$ cat src/rtl/motor_pkg.sv
// Shared types and helpers for the motor command ramp: FSM states, field widths
// and the saturating step used for every magnitude update.
package motor_pkg;

   typedef enum logic [1:0] {
      RUN   = 2'd0,
      BRAKE = 2'd1,
      DEAD  = 2'd2
   } state_t;

   localparam int MAG_W   = 7;
   localparam int DIR_BIT = 7;

   // Moves cur toward tgt by at most step and never overshoots. The add cannot
   // wrap because it is only taken when cur + step < tgt <= 127.
   function automatic logic [MAG_W-1:0] sat_step(input logic [MAG_W-1:0] cur,
                                                 input logic [MAG_W-1:0] tgt,
                                                 input logic [MAG_W-1:0] step);
      logic [MAG_W-1:0] res;
      if (cur < tgt) begin
         res = ((tgt - cur) <= step) ? tgt : cur + step;
      end else begin
         res = ((cur - tgt) <= step) ? tgt : cur - step;
      end
      return res;
   endfunction

endpackage

$ cat src/rtl/ramp_tick_gen.sv
// Free-running prescaler: pulses tick for one clk every RAMP_DIV cycles.
// Commands never restart it, so slew timing stays on a fixed grid.
module ramp_tick_gen #(
   parameter int RAMP_DIV = 1000
) (
   input  logic clk,
   input  logic reset,
   output logic tick
);

   localparam int CW = (RAMP_DIV > 1) ? $clog2(RAMP_DIV) : 1;
   localparam logic [CW-1:0] LAST = CW'(RAMP_DIV - 1);

   logic [CW-1:0] cnt_q;
   logic [CW-1:0] cnt_d;

   always_comb begin
      tick  = (cnt_q == LAST);
      cnt_d = tick ? '0 : cnt_q + CW'(1);
   end

   always_ff @(posedge clk or posedge reset) begin
      if (reset) begin
         cnt_q <= '0;
      end else begin
         cnt_q <= cnt_d;
      end
   end

endmodule

$ cat src/rtl/motor_cmd_ramp.sv
// Slews signed speed commands toward their target, braking to zero and holding a
// dead time before any direction reversal. Output is {dir, mag} for the PWM stage.
module motor_cmd_ramp
   import motor_pkg::*;
#(
   parameter int RAMP_DIV   = 1000,
   parameter int STEP       = 1,
   parameter int DEAD_TICKS = 4
) (
   input  logic       clk,
   input  logic       reset,
   input  logic [7:0] cmd_val,
   input  logic       cmd_valid,
   output logic       cmd_ready,
   input  logic       estop,
   output logic [7:0] pwm_val,
   output logic       at_target,
   output logic       busy,
   output state_t     state_dbg
);

   // Handshake: a command transfers on a rising clk edge where cmd_valid and
   // cmd_ready are both high; the source holds cmd_val stable until then.

   localparam int DW = $clog2(DEAD_TICKS + 1);
   localparam logic [MAG_W-1:0] STEP_M    = MAG_W'(STEP);
   localparam logic [DW-1:0]    DEAD_INIT = DW'(DEAD_TICKS);

   state_t           state_q, state_d;
   logic             dir_q, dir_d;
   logic [MAG_W-1:0] mag_q, mag_d;
   logic             tgt_dir_q, tgt_dir_d;
   logic [MAG_W-1:0] tgt_mag_q, tgt_mag_d;
   logic [DW-1:0]    dead_q, dead_d;

   logic             tick;
   logic             accept;
   logic             cmd_dir;
   logic             reversal;
   logic [MAG_W-1:0] brake_mag;

   ramp_tick_gen #(.RAMP_DIV(RAMP_DIV)) u_tick (
      .clk   (clk),
      .reset (reset),
      .tick  (tick)
   );

   assign cmd_ready = (state_q != DEAD) && !estop;
   assign accept    = cmd_valid && cmd_ready;
   assign pwm_val   = {dir_q, mag_q};
   assign busy      = (state_q != RUN);
   assign at_target = (state_q == RUN) && (dir_q == tgt_dir_q) && (mag_q == tgt_mag_q);
   assign state_dbg = state_q;

   always_comb begin
      state_d   = state_q;
      dir_d     = dir_q;
      mag_d     = mag_q;
      tgt_dir_d = tgt_dir_q;
      tgt_mag_d = tgt_mag_q;
      dead_d    = dead_q;

      // A zero-magnitude command keeps the present direction: slow down, never flip.
      cmd_dir   = (cmd_val[MAG_W-1:0] == '0) ? dir_q : cmd_val[DIR_BIT];
      reversal  = (tgt_dir_q != dir_q) && (tgt_mag_q != '0);
      brake_mag = sat_step(mag_q, '0, STEP_M);

      if (estop) begin
         mag_d     = '0;
         tgt_mag_d = '0;
         tgt_dir_d = dir_q;
         dead_d    = '0;
         state_d   = RUN;
      end else begin
         if (tick) begin
            case (state_q)
               RUN: begin
                  if (!reversal) begin
                     mag_d = sat_step(mag_q, tgt_mag_q, STEP_M);
                  end else if (mag_q == '0) begin
                     state_d = DEAD;
                     dead_d  = DEAD_INIT;
                  end else begin
                     state_d = BRAKE;
                     mag_d   = brake_mag;
                  end
               end
               BRAKE: begin
                  mag_d = brake_mag;
                  if (brake_mag == '0) begin
                     state_d = DEAD;
                     dead_d  = DEAD_INIT;
                  end
               end
               DEAD: begin
                  dead_d = dead_q - DW'(1);
                  if (dead_q == DW'(1)) begin
                     dir_d   = tgt_dir_q;
                     state_d = RUN;
                  end
               end
               default: state_d = RUN;
            endcase
         end

         // The tick above already used the old target; the new one lands after it.
         if (accept) begin
            tgt_dir_d = cmd_dir;
            tgt_mag_d = cmd_val[MAG_W-1:0];
            if ((state_q == BRAKE) && (cmd_dir == dir_q)) begin
               state_d = RUN;
            end
         end
      end
   end

   always_ff @(posedge clk or posedge reset) begin
      if (reset) begin
         state_q   <= RUN;
         dir_q     <= 1'b0;
         mag_q     <= '0;
         tgt_dir_q <= 1'b0;
         tgt_mag_q <= '0;
         dead_q    <= '0;
      end else begin
         state_q   <= state_d;
         dir_q     <= dir_d;
         mag_q     <= mag_d;
         tgt_dir_q <= tgt_dir_d;
         tgt_mag_q <= tgt_mag_d;
         dead_q    <= dead_d;
      end
   end

endmodule

$ cat config.mk
export PLATFORM = asap7
export DESIGN_NAME = motor_cmd_ramp
export DESIGN_NICKNAME = d
export VERILOG_FILES = /design/src/rtl/motor_pkg.sv /design/src/rtl/ramp_tick_gen.sv /design/src/rtl/motor_cmd_ramp.sv
export SDC_FILE = /design/constraint.sdc
export NUM_CORES = 1
export LEC_CHECK = 0
export BUFFER_PORTS_ARGS = -buffer_cell BUFx2_ASAP7_75t_R
export CAP_MARGIN = 10
export CORE_UTILIZATION = 60
export CORNER = TC
export DETAILED_ROUTE_END_ITERATION = 8
export PLACE_DENSITY = 0.82
export SYNTH_ARGS = -nofsm -noshare
export SYNTH_HDL_FRONTEND = slang
export SYNTH_SLANG_ARGS = --single-unit
export TNS_END_PERCENT = 1
$ cat constraint.sdc
# times in ps, capacitances in fF
create_clock -name clk -period 940 [get_ports clk]
set_input_delay 0 -clock clk [delete_from_list [all_inputs] [get_ports clk]]
set_output_delay 0 -clock clk [all_outputs]
set_load 3 [all_outputs]
==> results of run 1 <==
## area by class of cell
type,instances,area (um2)
tie,31,1.356
sequential,31,11.75
clock buffer,7,0.7144
clock inverter,1,0.08748
timing repair buffer,51,3.732
tap,60,1.750
fill,356,19.87
inverter,39,2.114
multi-input combinational,230,25.11
## state kept, by name, summed over array words and instances, names as in the netlist
name / cells
tgt_dir_q: 1
state_dbg: 2
tgt_mag_q: 7
dead_q: 3
u_tick.cnt_q: 10
mag_q: 7
dir_q: 1
## where the power goes
group          switching (uW)  total, uW  internal, uW  leakage [uW]
clock network            13.9       26.9          13.0      0.000921
logic                    13.6       27.6          14.0        0.0331
registers                1.67       27.0          25.3       0.00483
total                    29.2       81.6          52.3        0.0388
## logic make-up after synthesis
family,Yosys count,synth area share (%)
simple gates,125,27.98
compound gates,72,20.14
buf+inv,57,10.25
flops,31,28.58
xor+xnor,27,10.64
fa+ha+maj,6,2.305
other cells,1,0.1064
## final timing paths
path | startpoint | endpoint | slack (ps)
worst max-delay path | mag_q[0] | mag_q[6] | 428
worst min register to register | u_tick.cnt_q[0] | u_tick.cnt_q[0] | 59
worst min-delay path | reset | mag_q[4] | 9
max in group asynchronous | reset | tgt_mag_q[5] | 898
worst max register to register | mag_q[0] | mag_q[6] | 428
min in group clk | cmd_val[7] | tgt_dir_q | 13
## per-stage QoR
step	cell area [um2]	worst slack [ps]	util, %	instances
global placement	43.92	441.6	66.05	416
global route	46.61	420.4	70.11	450
finish	46.61	428.4	70.11	450
detailed placement	43.92	435.5	66.05	416
CTS	46.61	431.6	70.11	450
floorplan	42.43	484.1	-	349
## Yosys cell counts (7+ instances only)
cell / n / area share (%)
OA21x2: 9 / 2.2
NOR2x1: 9 / 1.9
XNOR2x2: 18 / 7.0
INVx1: 31 / 3.3
NAND2x1: 25 / 5.3
OR3x1: 19 / 4.0
AO21x1: 27 / 5.7
AND4x1: 10 / 2.5
DFFASRHQNx1: 31 / 29
AND3x1: 23 / 4.9
AND2x2: 19 / 4.0
OAI21x1: 7 / 2.0
## repair_timing
item / in CTS / in global routing
hold buffers: 26 / 0
setup buffers: 0 / 0
hold endpoints to repair: 40 / 0
## layer usage
metal	wire [um]	GRT usage (%)	share of wire [%]
M7	0	0	0
M6	0	0	0
M5	12	1.752	1.5
M4	98	2.582	12
M3	418	19.63	51
M2	292	21.88	36
## worst reg2reg max path, stage by stage (launching register included)
cell,delay (ps)
DFFASRHQNx1,112
NAND2x1,44
FAx1,35
MAJx2,40
AO221x1,30
OA211x2,40
XNOR2x1,21
OR5x1,64
AO32x1,45
OR5x1,50
OAI21x1,11
==> summary.md, run 1 <==
| Metric | Value |
|---|---|
| Skew-Pair Late Insertion Delay | `52 ps` |
| Slowest-stage cell, CP | `DFFASRHQNx1` |
| Most frequent cells in the layout | `BUFx2 (55), INVx1 (31), DFFASRHQNx1 (31), TIEHIx1 (31), AO21x1 (27)` |
| Wire per inst | `1.824 um` |
| Fmax | `1.955 GHz` |
| Crit path DAT | `542 ps` |
| Final ANT Viol Nets | `0` |
| Drt first pass iters | `4` |
| Share of cells above drive strength 1 | `a little over a third` |
| Clk_skew | `5.273 ps` |
| Die W | `just over 10 um` |
| Worst path most repeated cell | `OR5x1` |
| YS warnings | `1` |
| Fin. Hold Viols | `0` |
| Via count | `approximately 3200` |
| Leakage | `~0.039 uW` |
| Synthesized area | `around 41 um2` |
| Critical Path RT | `971 ps` |
| Iteration-0 DRC Markers | `78` |
| Critical Path Max Stage Delay | `112 ps` |
| Total Power | `81.55 uW` |
| Max cap viols | `0` |
| Area growth from synthesis to layout | `13.37%` |
| RD Place Congestion | `0.5982` |
| Sequential-to-total area share from yosys stat | `28.58%` |
| # setup viols final | `0` |
| Gate Count Post-Synth | `between 300 and 400` |
| CTS resizes | `0` |
| DP HPWL | `roughly 610 um` |
| Final hold slack | `9.354 ps` |
| Setup TNS Final | `0 ps` |
| Power Density | `around 1700 nW/um2` |
| H-tree Lvls | `2` |
| DIE AREA | `105.6 um2` |
| Stages on worst setup path | `10` |
| Crit path kind | `reg -> reg` |
| Crit path buffers/inverters | `0` |
| Nets | `403` |
| Critical path, cell by cell | `NAND2x1 -> FAx1 -> MAJx2 -> AO221x1 -> OA211x2 -> XNOR2x1 -> OR5x1 -> AO32x1 -> OR5x1 -> OAI21x1` |
| Global route overflow | `0` |
| Status | `finished clean` |
| I/O pin count | `25` |
| Worst reg2reg path depth | `10` |
| Top_reg_cell synth | `DFFASRHQNx1` |
| Max-slew violation count | `0` |
| DRT Wirelength | `821 um` |
| CTS tree | `built` |
| Worst-Margin Slew | `approximately 140 ps` |
| Ys async rst share | `100.0%` |
| Buffer depth of the longest clock path | `2` |
| Total CTS buffers | `5` |
| Residual DRC | `0` |
| Post-DR vias/cell | `around 7.2` |
| First-pass GRT wire length | `1333 um` |
| Top delay family on crit path | `simple AND/OR/NAND/NOR gates` |
| Critical Path Start Type | `flip-flop` |
| Library cells used by synthesis | `between 40 and 50` |
| Period utilisation layout | `54.42%` |
| Minimum clock period | `511.6 ps` |
| Initial core utilization | `61.84%` |
| Slew margin rel. | `57.15%` |
| Core Rows | `30` |
| RSZ-0062 raised after global routing | `false` |
| Peak supply drop | `595.3 uV` |
| HP Class | `in -> async` |
| CTS Sinks | `31` |
| GRT Overall Usage | `9.464%` |
| Die Ht | `between 10 and 15 um` |
| Port Buffer Count | `24` |
| Inserted Diodes | `0` |
| Vias in the first global route | `between 2000 and 3000` |
| Core Area | `approximately 66 um2` |
| Clk slew on worst S/H paths | `32 ps` |
| Clock Tree Root | `BUFx2` |
| #FFs+latches synth | `31` |
| Max FO, Critical Path | `10` |
| Synthesized area per cell | `0.1289 um2` |
| Commonest non-fill, non-tap cell in the layout | `BUFx2` |
| Critical Path End Type | `flip-flop` |
| Largest net degree at the start of global routing | `32` |
(Power assumes the default switching activity.)
==> run 2, diff against run 1 <==
CORE_UTILIZATION = 55   (was 60)
PLACE_DENSITY = 0.79   (was 0.82)
clock period = 430 ps   (was 940 ps; I/O delays follow)
==> summary.md, run 2 (synthesized netlist as in run 1, its figures left out) <==
| Metric | Value |
|---|---|
| Status | `finished with violations` |
| Failing checks | `setup timing` |
| GR peak layer | `M2` |
| Wire per inst | `1.829 um (+0.24%)` |
| Total CTS buffers | `5 (unchanged)` |
| Clk slew on worst S/H paths | `30 ps (-2 ps)` |
| Area growth from synthesis to layout | `19.68%` |
| Setup TNS Final | `-20.61 ps (-20.61 ps)` |
| Fillers | `379 (+6.5%)` |
| Top delay family on crit path | `compound AO/OA/AOI/OAI gates` |
| Setup ws final | `-7.119 ps (-435.5 ps)` |
| Slowest-stage cell, CP | `DFFASRHQNx1` |
| Initial core utilization | `57.21% (-4.6 points)` |
| Power Density | `3443 nW/um2 (+97%)` |
| GRT M3 Usage | `21.11% (+1.5 points)` |
| Largest registers | `u_tick.cnt_q (10), mag_q (7), tgt_mag_q (7)` |
| Inserted Diodes | `0 (unchanged)` |
| RR Endpoint | `mag_q[3]` |
| Area of the multi-input gates | `25.17 um2 (+0.23%)` |
| Core Rows | `31 (+3.3%)` |
| Final hold slack | `12.79 ps (+3.431 ps)` |
| CTS Sinks | `31 (unchanged)` |
| H-tree Lvls | `2 (unchanged)` |
| Critical Path Max Stage Delay | `72 ps (-40 ps)` |
| Register cell area after layout | `11.75 um2 (unchanged)` |
| Stages on worst setup path | `11 (+1)` |
| Largest net degree at the start of global routing | `32 (unchanged)` |
| DIE AREA | `113.3 um2 (+7.3%)` |
| Via count | `3372 (+4.3%)` |
| Crit path kind | `reg -> reg` |
| Iteration-0 DRC Markers | `90 (+15%)` |
| Final ANT Viol Nets | `0 (unchanged)` |
| Critical path, cell by cell | `NAND2x1 -> FAx1 -> MAJx2 -> AO221x1 -> OA211x2 -> XNOR2x1 -> OR5x1 -> BUFx6f -> AO32x1 -> AO21x1 -> AO221x1` |
| Setup slack at placement | `-8.800 ps (-444.3 ps)` |
| Max reg flops | `10 (unchanged)` |
| Core Area | `71.86 um2 (+8.1%)` |
| Port Buffer Count | `24 (unchanged)` |
| Total Power | `169.4 uW (+110%)` |
| Fin. Hold Viols | `0 (unchanged)` |
| Critical Path RT | `476 ps (-495 ps)` |
| First-pass GRT wire length | `1464 um (+9.8%)` |
| HP Class | `in -> async` |
| Worst path most repeated cell | `AO221x1` |
| Clk_skew | `4.729 ps (-0.5447 ps)` |
| DRT Wirelength | `876 um (+6.7%)` |
| Most frequent cells in the layout | `BUFx2 (56), DFFASRHQNx1 (31), TIEHIx1 (31)` |
| Minimum clock period | `437.1 ps (-74.46 ps)` |
| Crit path DAT | `483 ps (-59 ps)` |
| # setup viols final | `5 (+5)` |
| Peak supply drop | `1017 uV (+71%)` |
| GRT Overall Usage | `10.02% (+0.55 points)` |
| Period utilisation layout | `101.7% (+47 points)` |
| Global-route M4 utilization | `2.777% (+0.19 points)` |
| Commonest non-fill, non-tap cell in the layout | `BUFx2` |
| R2r setup slk | `-7 ps (-436 ps)` |
| Worst reg2reg path depth | `11 (+1)` |
| Clock Tree Root | `BUFx2` |
| Top reg by flops | `u_tick.cnt_q` |
| Global route overflow | `0 (unchanged)` |
| Max cap viols | `0 (unchanged)` |
| Max-slew violation count | `0 (unchanged)` |
| RSZ-0062 raised after global routing | `true` |
| Reg-to-Reg Start | `mag_q[0]` |
| Worst-Margin Slew | `101.8 ps (-35.34 ps)` |
| Die W | `10.65 um (+3.6%)` |
| Post-DP Area | `46.66 um2 (+6.2%)` |
| Finished Cell Area | `49.21 um2 (+5.6%)` |
| I/O pin count | `25 (unchanged)` |
| Critical Path Start Type | `flip-flop` |
| DP HPWL | `654.4 um (+7.0%)` |
| M2 usage | `22.76% (+0.89 points)` |
| Die Ht | `10.65 um (+3.6%)` |
| Vias in the first global route | `3121 (+9.8%)` |
| CTS tree | `built` |
| Buffer depth of the longest clock path | `2 (unchanged)` |
| Critical Path End Type | `flip-flop` |
| Crit path buffers/inverters | `1 (+1)` |
| Fmax | `2.288 GHz (+17%)` |
| Slew margin rel. | `68.19% (+11 points)` |
| Post-DR vias/cell | `7.040 (-2.0%)` |
| Leakage | `0.04449 uW (+15%)` |
| Drt first pass iters | `4 (unchanged)` |
| Residual DRC | `0 (unchanged)` |
| Max FO, Critical Path | `5 (-5)` |
| Share of cells above drive strength 1 | `40.53% (+4.4 points)` |
| RD Place Congestion | `0.6023 (+0.69%)` |
| Skew-Pair Late Insertion Delay | `51 ps (about the same)` |
| Nets | `431 (+6.9%)` |
run 2: changes by cell type in the layout (fill, tap and decap cells not counted):
cell | previous run | this run
INVx4 | 2 | 1
INVx1 | 31 | 30
AND2x4 | 0 | 1
BUFx8 | 2 | 0
BUFx3 | 1 | 24
BUFx2 | 55 | 56
AND2x2 | 19 | 18
INVx3 | 0 | 2
BUFx6f | 0 | 5
run 2: metal layers:
layer	wire length, um	part of all wire, %
M5	12	1.4
M7	0	0
M3	439	50
M4	109	12
M6	0	0
M2	314	36
run 2: worst max-delay path by stage:
stage,startpoint,end
2_1_floorplan,mag_q[0],mag_q[6]
3_3_place_gp,mag_q[0],mag_q[1]
3_5_place_dp,mag_q[0],mag_q[1]
4_1_cts,mag_q[0],mag_q[6]
5_1_grt,mag_q[0],mag_q[4]
6_report,mag_q[0],mag_q[3]
run 2: worst reg2reg max path, stage by stage (launching register included):
cell and delay, ps:
DFFASRHQNx1 72, NAND2x1 28, FAx1 31, MAJx2 39, AO221x1 30, OA211x2 40, XNOR2x1 22, OR5x1 58
BUFx6f 31, AO32x1 31, AO21x1 23, AO221x1 29
run 2: power breakdown:
| part | internal (uW) | switching, uW |
|---|---|---|
| Combinational | 35.0 | 32.9 |
| Clock | 15.1 | 28.8 |
| Sequential | 55.3 | 2.24 |
| Total | 105 | 64.0 |
run 2: through the flow:
| stage | utilization, % | cells |
|---|---|---|
| floorplan | - | 349 |
| global placement | 64.92 | 445 |
| detailed placement | 64.92 | 445 |
| CTS | 68.33 | 478 |
| global route | 68.47 | 479 |
| finish | 68.47 | 479 |
run 2: cell type report:
class	count	area share, %
multi-input cells	230	51.14
clock inverters	1	0.1481
flip-flops and latches	31	23.88
well taps	62	3.674
repair buffers	79	13.16
tie cells	31	2.756
inverters	39	4.356
clock buffers	6	0.8889
run 2: timing repair:
| item | 4_1_cts | 5_1_grt |
|---|---|---|
| hold buffers | 25 | 1 |
| endpoints found under the setup margin | 6 | 7 |
| hold endpoints to repair | 40 | 1 |
| gates cloned | 0 | 0 |
| setup buffers | 1 | 0 |
| gates resized for setup | 1 | 1 |
| pin swaps | 5 | 4 |
